--- config.mk ---
export PLATFORM = ihp-sg13g2
export DESIGN_NAME = fetch_prefetch_unit_flat
export DESIGN_NICKNAME = d
export VERILOG_FILES = /design/src/rtl/fetch_prefetch_unit_if.sv /design/src/rtl/fetch_prefetch_unit.sv /design/src/flat_wrapper.sv
export SDC_FILE = /design/constraint.sdc
export NUM_CORES = 1
export LEC_CHECK = 0
export ABC_AREA = 1
export BUFFER_PORTS_ARGS = -buffer_cell sg13g2_buf_2
export CORE_UTILIZATION = 54
export CTS_CLUSTER_DIAMETER = 120
export DETAILED_ROUTE_END_ITERATION = 6
export GPL_TIMING_DRIVEN = 1
export HOLD_SLACK_MARGIN = 0.08
export PLACE_DENSITY = 0.78
export SLEW_MARGIN = 10
export SYNTH_ARGS = -nofsm -noshare
export SYNTH_HDL_FRONTEND = slang
export SYNTH_SLANG_ARGS = --single-unit
--- constraint.sdc ---
create_clock -name clk -period 1.4 [get_ports clk]
set_clock_uncertainty 0.1 [all_clocks]
set_input_delay 0.28 -clock clk [delete_from_list [all_inputs] [get_ports clk]]
set_output_delay 0.28 -clock clk [all_outputs]
set_load 0.02 [all_outputs]
--- src/rtl/fetch_prefetch_unit_if.sv ---
// Signal bundle between fetch_prefetch_unit, instruction memory and decode.
// master: the fetch unit; slave: memory/decode/branch side.
interface fetch_prefetch_unit_if #(
    parameter int WORD_LEN      = 32,
    parameter int MEM_CELL_SIZE = 8
);
    logic                     brTaken;
    logic [MEM_CELL_SIZE-1:0] brBasePC;
    logic [WORD_LEN-1:0]      brOffset;
    logic                     imemReq;
    logic [MEM_CELL_SIZE-1:0] imemAddr;
    logic                     imemReady;
    logic                     imemValid;
    logic [WORD_LEN-1:0]      imemData;
    logic                     getInstruction;
    logic                     instrValid;
    logic [WORD_LEN-1:0]      instruction;
    logic [MEM_CELL_SIZE-1:0] instrPC;

    modport master (
        input  brTaken, brBasePC, brOffset, imemReady, imemValid, imemData, getInstruction,
        output imemReq, imemAddr, instrValid, instruction, instrPC
    );

    modport slave (
        output brTaken, brBasePC, brOffset, imemReady, imemValid, imemData, getInstruction,
        input  imemReq, imemAddr, instrValid, instruction, instrPC
    );
endinterface

--- src/rtl/fetch_prefetch_unit.sv ---
// PC owner and prefetcher: one outstanding imem fetch, {PC, instr} FIFO, branch flush.
// Define FETCH_PERF_CNT_EN to add the fetchCount/flushCount performance counters.
module fetch_prefetch_unit #(
    parameter int WORD_LEN      = 32,
    parameter int MEM_CELL_SIZE = 8,
    parameter int BUF_DEPTH     = 4,
    parameter int PC_STEP       = 4,
    parameter int RESET_PC      = 0
) (
    input  logic                  clk,
    input  logic                  rst,
    fetch_prefetch_unit_if.master bus
`ifdef FETCH_PERF_CNT_EN
    ,
    output logic [31:0]           fetchCount,
    output logic [31:0]           flushCount
`endif
);
    localparam int PTR_W = $clog2(BUF_DEPTH);
    localparam int CNT_W = PTR_W + 1;

    // state   | meaning
    // IDLE    | may issue a fetch when the buffer has room
    // WAIT    | request accepted, response pending
    // DISCARD | response pending but made stale by a branch
    typedef enum logic [1:0] {IDLE, WAIT, DISCARD} fetchStateT;

    fetchStateT               state, stateNext;
    logic [MEM_CELL_SIZE-1:0] pc, pcNext, reqPC, reqPCNext, brTarget;
    logic [WORD_LEN-1:0]      instrMem [BUF_DEPTH];
    logic [MEM_CELL_SIZE-1:0] pcMem [BUF_DEPTH];
    logic [PTR_W-1:0]         wrPtr, rdPtr;
    logic [CNT_W-1:0]         count, countNext;
    logic                     reqReg, handshake, push, pop, flush, notEmpty;

    assign brTarget  = bus.brBasePC + bus.brOffset[MEM_CELL_SIZE-1:0];
    assign flush     = bus.brTaken;
    assign handshake = reqReg && bus.imemReady;
    assign notEmpty  = (count != '0);
    assign pop       = bus.getInstruction && notEmpty && !flush;

    always_comb begin
        stateNext = state;
        pcNext    = pc;
        reqPCNext = reqPC;
        push      = 1'b0;
        case (state)
            IDLE: begin
                if (handshake) begin
                    reqPCNext = pc;
                    pcNext    = pc + MEM_CELL_SIZE'(PC_STEP);
                    stateNext = WAIT;
                end
            end
            WAIT: begin
                if (bus.imemValid) begin
                    push      = !flush;
                    stateNext = IDLE;
                end else if (flush) begin
                    stateNext = DISCARD;
                end
            end
            DISCARD: begin
                if (bus.imemValid) stateNext = IDLE;
            end
            default: stateNext = IDLE;
        endcase
        // A redirect wins over the sequential PC; a request accepted now is already stale.
        if (flush) begin
            pcNext = brTarget;
            if (state == IDLE && handshake) stateNext = DISCARD;
        end
    end

    always_comb begin
        countNext = count;
        if (flush)              countNext = '0;
        else if (push && !pop)  countNext = count + CNT_W'(1);
        else if (pop && !push)  countNext = count - CNT_W'(1);
    end

    // imemReq is registered from the next-state values so it is glitch-free and low in reset.
    always_ff @(posedge clk or posedge rst) begin
        if (rst) begin
            state  <= IDLE;
            pc     <= MEM_CELL_SIZE'(RESET_PC);
            reqPC  <= '0;
            wrPtr  <= '0;
            rdPtr  <= '0;
            count  <= '0;
            reqReg <= 1'b0;
        end else begin
            state  <= stateNext;
            pc     <= pcNext;
            reqPC  <= reqPCNext;
            count  <= countNext;
            reqReg <= (stateNext == IDLE) && (countNext < CNT_W'(BUF_DEPTH));
            if (flush) begin
                wrPtr <= '0;
                rdPtr <= '0;
            end else begin
                if (push) wrPtr <= wrPtr + PTR_W'(1);
                if (pop)  rdPtr <= rdPtr + PTR_W'(1);
            end
        end
    end

    always_ff @(posedge clk) begin
        if (push) begin
            instrMem[wrPtr] <= bus.imemData;
            pcMem[wrPtr]    <= reqPC;
        end
    end

    assign bus.imemReq     = reqReg;
    assign bus.imemAddr    = pc;
    assign bus.instrValid  = notEmpty;
    assign bus.instruction = notEmpty ? instrMem[rdPtr] : '0;
    assign bus.instrPC     = notEmpty ? pcMem[rdPtr] : '0;

`ifdef FETCH_PERF_CNT_EN
    always_ff @(posedge clk or posedge rst) begin
        if (rst) begin
            fetchCount <= '0;
            flushCount <= '0;
        end else begin
            if (push && fetchCount != '1)  fetchCount <= fetchCount + 32'd1;
            if (flush && flushCount != '1) flushCount <= flushCount + 32'd1;
        end
    end
`endif
endmodule

--- src/flat_wrapper.sv ---
// flat-port wrapper written by rule: the top's interface ports become plain ports
module fetch_prefetch_unit_flat 
#(
    parameter int WORD_LEN      = 32,
    parameter int MEM_CELL_SIZE = 8,
    parameter int BUF_DEPTH     = 4,
    parameter int PC_STEP       = 4,
    parameter int RESET_PC      = 0
)
  (clk, rst, bus_brTaken, bus_brBasePC, bus_brOffset, bus_imemReady, bus_imemValid, bus_imemData, bus_getInstruction, bus_imemReq, bus_imemAddr, bus_instrValid, bus_instruction, bus_instrPC);
  fetch_prefetch_unit_if #(.WORD_LEN(WORD_LEN), .MEM_CELL_SIZE(MEM_CELL_SIZE)) bus_i ();
  input  logic clk;
  input  logic rst;
  input wire logic [$bits(bus_i.brTaken)-1:0] bus_brTaken;
  input wire logic [$bits(bus_i.brBasePC)-1:0] bus_brBasePC;
  input wire logic [$bits(bus_i.brOffset)-1:0] bus_brOffset;
  input wire logic [$bits(bus_i.imemReady)-1:0] bus_imemReady;
  input wire logic [$bits(bus_i.imemValid)-1:0] bus_imemValid;
  input wire logic [$bits(bus_i.imemData)-1:0] bus_imemData;
  input wire logic [$bits(bus_i.getInstruction)-1:0] bus_getInstruction;
  output wire logic [$bits(bus_i.imemReq)-1:0] bus_imemReq;
  output wire logic [$bits(bus_i.imemAddr)-1:0] bus_imemAddr;
  output wire logic [$bits(bus_i.instrValid)-1:0] bus_instrValid;
  output wire logic [$bits(bus_i.instruction)-1:0] bus_instruction;
  output wire logic [$bits(bus_i.instrPC)-1:0] bus_instrPC;
  assign bus_i.brTaken = bus_brTaken;
  assign bus_i.brBasePC = bus_brBasePC;
  assign bus_i.brOffset = bus_brOffset;
  assign bus_i.imemReady = bus_imemReady;
  assign bus_i.imemValid = bus_imemValid;
  assign bus_i.imemData = bus_imemData;
  assign bus_i.getInstruction = bus_getInstruction;
  assign bus_imemReq = bus_i.imemReq;
  assign bus_imemAddr = bus_i.imemAddr;
  assign bus_instrValid = bus_i.instrValid;
  assign bus_instruction = bus_i.instruction;
  assign bus_instrPC = bus_i.instrPC;
  fetch_prefetch_unit #(.WORD_LEN(WORD_LEN), .MEM_CELL_SIZE(MEM_CELL_SIZE), .BUF_DEPTH(BUF_DEPTH), .PC_STEP(PC_STEP), .RESET_PC(RESET_PC)) u_core (.clk(clk), .rst(rst), .bus(bus_i));
endmodule
== Word-level counts from Yosys, hierarchy flattened ==
Memories as Yosys holds them, arrays and structs flattened.
Cells that the tools add are included.

* Register bits after elaboration: 26
* RAM bits: 160
* Input port bits: 78
* Output and inout port bits: 50
* Logic and storage cells: 60
* Memories kept: 2

{| class="wikitable"
|+ Memories
! name !! depth !! bits a word !! rd ports !! clocked after memory_dff !! wr ports !! RTL line !! text
|-
| u_core.instrMem || 4 || 32 || 1 || 0 || 1 || fetch_prefetch_unit.sv:30 || <nowiki>logic [WORD_LEN-1:0] instrMem [BUF_DEPTH];</nowiki>
|-
| u_core.pcMem || 4 || 8 || 1 || 0 || 1 || fetch_prefetch_unit.sv:31 || <nowiki>logic [MEM_CELL_SIZE-1:0] pcMem [BUF_DEPTH];</nowiki>
|}

* Add/subtract/negate cells: 6
* $lt $le $gt $ge: 1
* Eq/ne operators: 2
* Multiplexer cells: 23
* Reductions and logical operators: 19

{| class="wikitable"
|+ Operators by type and width
! kind !! count
|-
| 32-bit two-way mux || 1
|-
| 8-bit two-way mux || 4
|-
| 2-bit two-way mux || 10
|-
| 3-bit two-way mux || 3
|-
| 8-bit by 3-bit adder with 8-bit output, second input constant || 1
|-
| 8-bit adder || 1
|-
| 2-bit nonzero test || 4
|-
| 1-bit logical AND || 7
|-
| 2-bit one-hot mux with 3 select lines || 1
|-
| 2-bit by 1-bit adder with 2-bit output, second input constant || 2
|-
| 2-bit logical NOT || 2
|-
| 1-bit two-way mux || 4
|-
| 2-bit AND reduction || 2
|-
| 3-bit by 1-bit adder with 3-bit output, second input constant || 1
|-
| 1-bit logical NOT || 3
|-
| 3-bit < comparator, second input constant || 1
|-
| 3-bit nonzero test || 1
|-
| 3-bit by 1-bit subtractor with 3-bit output, second input constant || 1
|-
| 2-bit by 1-bit equality test with 1-bit output, second input constant || 1
|-
| 2-bit equality test, second input constant || 1
|}

== Depth between registers and ports, before layout ==
Gate-level depths: netlist of the first run.

* Depth in word-level cells: 10
* Mapped depth: 16
* Gate-level depth less buffers: 16

== Least setup slack after synthesis of the first run ==
OpenSTA, ideal clock, no wires.

* Kind: input to register
* Start point: in bus_brBasePC[0]
* End point: reg u_core.pc[7] (netlist: u_core.bus.imemAddr[7])
* Setup time: 118 ps
* Arrival time: 1,081 ps
* Data required time: 1,182 ps
* Slack: 101 ps
* Cell stages on the path: 15
* Buffers on the path: 0
* Path through: nand2_2 -> o21ai_1 -> nand2_2 -> nand2_2 -> nand2_2 -> nand2_2 -> nand2_2 -> nand2_2 -> nand2_2 -> nand2_2 -> nand2_2 -> nand3_1 -> nand3_1 -> nand2_2 -> nand2_2

* Cells in the longest elaborated chain, start to end: 2

{| class="wikitable"
|+ RTL lines
! element !! RTL line !! text
|-
| from (decl) || flat_wrapper.sv:15 || <nowiki>input wire logic [$bits(bus_i.brBasePC)-1:0] bus_brBasePC;</nowiki>
|-
| 8-bit adder || fetch_prefetch_unit.sv:36 || <nowiki>assign brTarget = bus.brBasePC + bus.brOffset[MEM_CELL_SIZE-1:0];</nowiki>
|-
| 8-bit two-way mux || fetch_prefetch_unit.sv:69 || <nowiki>if (flush) begin</nowiki>
|-
| to (signal assigned) || fetch_prefetch_unit.sv:86 || <nowiki>pc <= MEM_CELL_SIZE'(RESET_PC);</nowiki>
|-
| to (signal assigned) || fetch_prefetch_unit.sv:94 || <nowiki>pc <= pcNext;</nowiki>
|-
| to (decl) || fetch_prefetch_unit.sv:29 || <nowiki>logic [MEM_CELL_SIZE-1:0] pc, pcNext, reqPC, reqPCNext, brTarget;</nowiki>
|}

Every way passes these cells.
A chain may end at the register's enable or synchronous reset.

== Worst setup path in the final report of the first run ==
* Start point: reg u_core.rdPtr[0]
* End point: out bus_instruction[28]

* Cells in the longest elaborated chain, start to end: 2

{| class="wikitable"
|+ RTL lines
! element !! RTL line !! text
|-
| from (decl) || fetch_prefetch_unit.sv:32 || <nowiki>logic [PTR_W-1:0] wrPtr, rdPtr;</nowiki>
|-
| from (signal assigned) || fetch_prefetch_unit.sv:103 || <nowiki>if (pop) rdPtr <= rdPtr + PTR_W'(1);</nowiki>
|-
| memory 4 x 32 bit || - ||
|-
| 32-bit two-way mux || fetch_prefetch_unit.sv:118 || <nowiki>assign bus.instruction = notEmpty ? instrMem[rdPtr] : '0;</nowiki>
|-
| to (decl) || flat_wrapper.sv:24 || <nowiki>output wire logic [$bits(bus_i.instruction)-1:0] bus_instruction;</nowiki>
|}

Every way passes these cells.

==> results of run 1 <==
==> power by group <==
part           internal [mW]  switching (mW)  total, mW
combinational           2.28            2.44       4.73
sequential              8.51           0.319       8.83
clock                   3.40            1.66       5.07
total                   14.2            4.43       18.6
==> through the flow <==
stage          setup WS (ns)  utilization [%]
2_1_floorplan          0.101                -
6_report              -0.205             75.6
3_3_place_gp        -0.00532             64.4
5_1_grt               -0.268             75.6
4_1_cts               -0.201             74.4
3_5_place_dp         -0.0722             64.4
==> worst max-delay path by stage <==
stage / to / slack (ns) / cells after the start
2_1_floorplan: u_core.bus.imemAddr[7] / 0.10 / 15
6_report: bus_instruction[28] / -0.21 / 7
5_1_grt: bus_instruction[28] / -0.27 / 7
4_1_cts: bus_instruction[3] / -0.20 / 7
3_5_place_dp: u_core.instrMem[3][17] / -0.07 / 9
3_3_place_gp: u_core.instrMem[2][26] / -0.005 / 9
==> worst register-to-register path, stage by stage, from the launching register on <==
cell,delay (ns)
dfrbpq_2,0.19
nor2_2,0.08
nand2_2,0.09
buf_2,0.10
nand2_2,0.06
inv_2,0.04
nor2_2,0.07
nand3_1,0.10
nand2b_1,0.10
a221oi_1,0.18
nor2_1,0.08
==> registers in the layout (all words and copies together), names as in the netlist <==
name                 count
u_core.state             2
u_core.count             3
u_core.bus.imemAddr      8
u_core.wrPtr             2
u_core.rdPtr             2
u_core.pcMem            32
u_core.instrMem        128
u_core.bus.imemReq       1
u_core.reqPC             8
==> cell families (layout without fill, tap and decap cells) <==
family                    after synthesis  after routing  share of synthesized area (%)
xor gates and xnor gates               13             13                           1.16
and+or+nand+nor                       365            365                           18.4
AOI/OAI and AO/OA                     309            309                           17.3
DFF                                   186            186                           56.0
buffers and inverters                 167            441                           7.08
other                                   1            160                         0.0446
==> cells in the final DEF (no fill, tap or decap), types with 17 or more instances in the layout <==
master	instances
buf_4	21
buf_2	123
tiehi	160
inv_1	98
buf_16	23
dfrbpq_1	182
dlygate4sd3_1	35
a21oi_1	58
buf_1	61
nand2_2	17
nand2b_1	82
buf_8	75
a21oi_2	30
nand2_1	182
nand3_1	54
o21ai_1	218
==> layer usage <==
layer | vias up | wire, um
Metal1 | 4261 | -
Metal2 | 3520 | 18200
Metal3 | 176 | 13400
Metal4 | 2 | 1110
Metal5 | - | 12
==> repair_timing <==
item                                    CTS  global route
setup buffers                             4            15
endpoints found under the hold margin   126             0
resized for setup                       116            26
hold buffers                             35             0
pin swaps                                34            22
endpoints found under the setup margin   40           103
==> final cells by class <==
cell class | instances | area, um2
Clock buffer | 49 | 1500
Timing Repair Buffer | 289 | 3740
Clock inverter | 6 | 32.7
Fill cell | 1222 | 7200
Inverter | 97 | 548
Sequential cell | 186 | 9120
Multi-Input combinational cell | 687 | 6170
Tie cell | 160 | 1160
==> run_results.csv, run 1 <==
group,metric,value,unit
outcome,status,"finished, violations left",
outcome,violations,"fanout limit, setup timing",
global_routing,grt_pass1_wl,50.1,mm
floorplanning,initial_core_util,55.2,%
clock_network,cts_made_buffers,49,
timing,fin_crit,1.61,ns
synthesis,ys_ff_latch,186,
synthesis,post-synth-top-count-cell,"o21ai_1",
timing,hold_viol,0,
clock_network,cts_tree,"built",
place,place_area,19000,um2
power_and_ir_drop,finalPower,18.6,mW
worst_hold_path,min_to,"u_core.state[0]",
routing,ant_nets,0,
timing,finalSetupTns,-6.16,ns
routing,wire_per_inst,22.1,um
job,drv_cap,0,
worst_hold_path,min_path_cells,4,
synthesis,synth_seq_area_share,56.0,%
floorplanning,num_tap_cells,0,
clock_network,clockRootBuffer,"buf_8",
global_routing,grt_usage,9.83,%
global_routing,overflow,0,
worst_setup_path,arrival,1.23,ns
timing,setup_ws,-0.205,ns
synthesis,ys_types,23,
routing,drc,0,
floorplanning,die_area,43500,um2
synthesis,yosysTopAreaCell,"dfrbpq_1",
synthesis,syn_area,16300,um2
floorplanning,num_io_pins,128,
worst_setup_path,reg2reg_from,"u_core.count[1]",
routing,drtIter0Drc,430,
synthesis,synth_commonest_cells,"o21ai_1 (218), dfrbpq_1 (186), nand2_1 (182)",
timing,slew_viol_final,0,
cells_and_area,final_area,22300,um2
worst_setup_path,cp.required,1.02,ns
cells_and_area,area_delta_synth_final,36.9,%
floorplanning,die_y,209,um
clock_network,clk_pin_slew_worst_paths,0.03,ns
timing,finalCritPeriodShare,115,%
timing,slew_headroom,91.4,%
worst_setup_path,crit_family,"buffers and inverters",
worst_hold_path,min-delay-path-class,"in -> reg",
routing,detail_route.vias_per_cell,5.40,
global_routing,grt.busiest_layer,"Metal2",
floorplanning,die-width,209,um
floorplanning,core_area,29500,um2
worst_setup_path,critPathLaunchType,"flip-flop",
clock_network,h-tree-depth,5,
synthesis,synth_area_leaders,"dfrbpq_1 (56%), o21ai_1 (12%), nand2_1 (8.1%)",
routing,drt-total-wl,32.6,mm
worst_setup_path,crit_type,"reg -> out",
power_and_ir_drop,power_density,836,nW/um2
worst_setup_path,cp_common_cell,"buf_8",
worst_hold_path,worstHoldStart,"bus_imemValid",
power_and_ir_drop,p_leak,637,nW
synthesis,syn_area_per_cell,15.6,um2
global_routing,metal4_usage,0.0818,%
global_routing,grt_antenna_before_repair,0,
cells_and_area,layout-drive-gt1-share,20.6,%
cells_and_area,nets,1548,
clock_network,clock_sinks,186,
power_and_ir_drop,irDropWorstVdd,0.0174,V
worst_setup_path,cp_max_fo,8,
timing,setup_viol,40,
global_routing,first_global_vias,7888,
synthesis,synth_top_flop_cell,"dfrbpq_1",
place,gp_congestion,0.516,
worst_setup_path,worstReg2RegEnd,"u_core.bus.imemReq",
worst_setup_path,critical_path.slowest_cell,"dfrbpq_2",
clock_network,clockBufferDepth,3,
global_routing,grt_use_metal2,25.7,%
timing,timing.hold.ws,0.105,ns
cells_and_area,fin_cells,1474,
timing,drv_fanout,1,
place,hpwl,22.5,mm
place,placed_cells,1365,
floorplanning,num_rows,45,
clock_network,clock_latency,0.37,ns
timing,rsz0062_at_grt,"true",
worst_setup_path,crit_chain,"inv_4 -> buf_8 -> buf_16 -> nand2b_1 -> nand3_1 -> a21oi_2 -> buf_8",
global_routing,grt_max_degree,17,
timing,worstMarginPinSlew,0.215,ns
routing,dr.pass1.iters,5,
cells_and_area,n_antenna_cell,0,
synthesis,yosysTopAreaCellShare,56.0,%
worst_setup_path,cp.buffers_inverters,4,
timing,max_freq,0.623,GHz
worst_setup_path,crit_path_end_kind,"output port",
routing,vias,7959,
worst_setup_path,crit_path_max_incr_delay,0.21,ns
worst_setup_path,rrSetupSlack,0.08,ns
global_routing,metal3_usage,14.7,%
place,port_buffers,103,
worst_setup_path,reg2regPathDepth,10,
synthesis,synth_cells,1041,
synthesis,yosys_warnings,1,
worst_setup_path,startpoint,"u_core.rdPtr[0]",
No activity file was read; power rests on OpenSTA's default activity.
==> inputs of run 2 (changes only) <==
--- a/config.mk
+++ b/config.mk
@@ -12,7 +12,8 @@
 export DETAILED_ROUTE_END_ITERATION = 6
 export GPL_TIMING_DRIVEN = 1
 export HOLD_SLACK_MARGIN = 0.08
-export PLACE_DENSITY = 0.78
+export PLACE_DENSITY = 0.74
+export SKIP_LAST_GASP = 1
 export SLEW_MARGIN = 10
 export SYNTH_ARGS = -nofsm -noshare
 export SYNTH_HDL_FRONTEND = slang
==> run_results.csv, run 2 (synthesis gave the netlist of run 1 again) <==
group,metric,value,unit
worst_setup_path,reg2reg_from,"u_core.count[1]",
routing,ant_nets,0,
power_and_ir_drop,power_density,837,nW/um2
routing,drc,0,
routing,drtIter0Drc,293,
power_and_ir_drop,seqPwrFrac,47.5,%
clock_network,h-tree-depth,5,
routing,drt-total-wl,30.8,mm
floorplanning,die_area,43500,um2
clock_network,clk_pin_slew_worst_paths,0.03,ns
routing,vias,7885,
worst_setup_path,cp.required,1.02,ns
power_and_ir_drop,p_int,14.2,mW
cells_and_area,largest_register_ffs,128,
global_routing,grt_pass1_wl,49.0,mm
cells_and_area,area_delta_synth_final,36.3,%
cells_and_area,final_cell_mix,"o21ai_1 (218), nand2_1 (182), dfrbpq_1 (182)",
clock_network,cts_tree,"built",
global_routing,first_global_vias,8057,
power_and_ir_drop,clockPowerShare,27.1,%
power_and_ir_drop,pwr-share-comb,25.4,%
clock_network,clockRootBuffer,"buf_8",
power_and_ir_drop,p_sw_share,23.5,%
worst_setup_path,crit_path_end_kind,"output port",
worst_setup_path,critPathLaunchType,"flip-flop",
timing,slew_headroom,91.6,%
worst_hold_path,min-delay-path-class,"in -> reg",
clock_network,clock_sinks,186,
power_and_ir_drop,p_leak,632,nW
clock_network,clockBufferDepth,3,
global_routing,grt_max_degree,17,
place,hpwl,22.1,mm
cells_and_area,nets,1545,
timing,rsz0062_at_grt,"true",
global_routing,grt_antenna_before_repair,0,
floorplanning,die-width,209,um
timing,finalSetupTns,-6.35,ns
job,drv_cap,0,
worst_setup_path,reg2regPathDepth,10,
routing,dr.pass1.iters,4,
cells_and_area,reg.largest.list,"u_core.instrMem (128), u_core.pcMem (32)",
floorplanning,num_io_pins,128,
worst_setup_path,arrival,1.25,ns
floorplanning,initial_core_util,55.2,%
cells_and_area,final_area,22200,um2
timing,worstMarginPinSlew,0.210,ns
power_and_ir_drop,power.switching,4.37,mW
floorplanning,num_rows,45,
place,port_buffers,103,
worst_hold_path,min_path_cells,5,
timing,slew_viol_final,0,
power_and_ir_drop,finalPower,18.6,mW
timing,finalCritPeriodShare,116,%
global_routing,overflow,0,
timing,max_freq,0.614,GHz
global_routing,grt_usage,9.47,%
floorplanning,die_y,209,um
outcome,violations,"fanout limit, setup timing",
floorplanning,core_area,29500,um2
worst_setup_path,worstReg2RegEnd,"u_core.bus.imemReq",
place,gp_congestion,0.507,
clock_network,clock_latency,0.37,ns
worst_setup_path,cp_max_fo,8,
cells_and_area,largest-register,"u_core.instrMem",
worst_setup_path,crit_type,"reg -> out",
cells_and_area,final_common_cell,"o21ai_1",
routing,wire_per_inst,20.9,um
power_and_ir_drop,irDropWorstVdd,0.0129,V
timing,timing.hold.ws,0.117,ns
timing,fin_crit,1.63,ns
cells_and_area,n_antenna_cell,0,
timing,drv_fanout,1,
timing,setup_ws,-0.229,ns
clock_network,cts_made_buffers,49,
routing,detail_route.vias_per_cell,5.36,
outcome,status,"finished, violations left",
worst_hold_path,worstHoldStart,"bus_getInstruction",
timing,hold_viol,0,
cells_and_area,layout-drive-gt1-share,20.5,%
worst_hold_path,min_to,"u_core.rdPtr[0]",
place,place_area,19000,um2
timing,setup_viol,40,
floorplanning,num_tap_cells,0,
worst_setup_path,rrSetupSlack,0.10,ns
[run 2: cell count changes in the layout (fill, tap and decap cells not counted), sizes merged]
cell  delta
buf      -3
[run 2: worst max-delay path by stage]
stage          cells after the start                      to  slack [ns]             from
3_5_place_dp                      11         u_core.wrPtr[1]       -0.07    bus_imemValid
2_1_floorplan                     15  u_core.bus.imemAddr[7]        0.10  bus_brBasePC[0]
4_1_cts                            8      bus_instruction[3]       -0.21  u_core.rdPtr[0]
5_1_grt                            8      bus_instruction[8]       -0.31  u_core.rdPtr[0]
3_3_place_gp                      16  u_core.bus.imemAddr[7]        0.01  bus_brBasePC[0]
6_report                           8      bus_instruction[8]       -0.23  u_core.rdPtr[0]
[run 2: final cells by class]
| cell class | instances | area [um2] |
|---|---|---|
| fill | 1274 | 7280 |
| tie | 160 | 1160 |
| sequential | 186 | 9120 |
| inverter | 97 | 546 |
| clock buffer | 49 | 1500 |
| multi-input combinational | 687 | 6190 |
| clock inverter | 6 | 32.7 |
| timing repair buffer | 286 | 3640 |
[run 2: power by group through the flow]
stage	sequential (mW)	combinational [mW]	clock (mW)
2_1_floorplan	8.82	2.26	0
3_3_place_gp	8.84	3.58	0
4_1_cts	8.82	4.39	5.10
3_5_place_dp	8.86	3.65	0
6_report	8.82	4.73	5.04
5_1_grt	8.89	5.16	5.31
[run 2: worst max-delay path, cell delays in order (launching register included)]
cell and delay [ns]:
dfrbpq_2 0.21, inv_4 0.05, buf_16 0.09, buf_16 0.08, buf_1 0.09, a21oi_2 0.07, o21ai_1 0.09, a21oi_2 0.11
buf_8 0.10
[run 2: what timing repair did]
action | CTS | global route
resized for setup | 95 | 37
endpoints found under the setup margin | 40 | 49
endpoints found under the hold margin | 128 | 0
hold buffers | 35 | 0
pin swaps | 36 | 26
setup buffers | 7 | 8
[run 2: metrics by stage]
step,setup WS [ns],util (%),cells
floorplan,0.101,-,1200
global placement,0.0104,64.4,1366
detailed placement,-0.0683,64.4,1367
CTS,-0.210,74.1,1464
global route,-0.312,75.3,1471
finish,-0.229,75.3,1471
[run 2: per-layer routing]
| metal | share of wire [%] | wire length [um] | GRT usage, % | vias to the layer above |
|---|---|---|---|---|
| Metal4 | 2.1 | 645 | 0 | 0 |
| Metal5 | 0 | 0 | 0 | - |
| Metal2 | 55 | 17000 | 23.8 | 3482 |
| Metal1 | - | - | - | 4247 |
| Metal3 | 43 | 13100 | 15.0 | 156 |
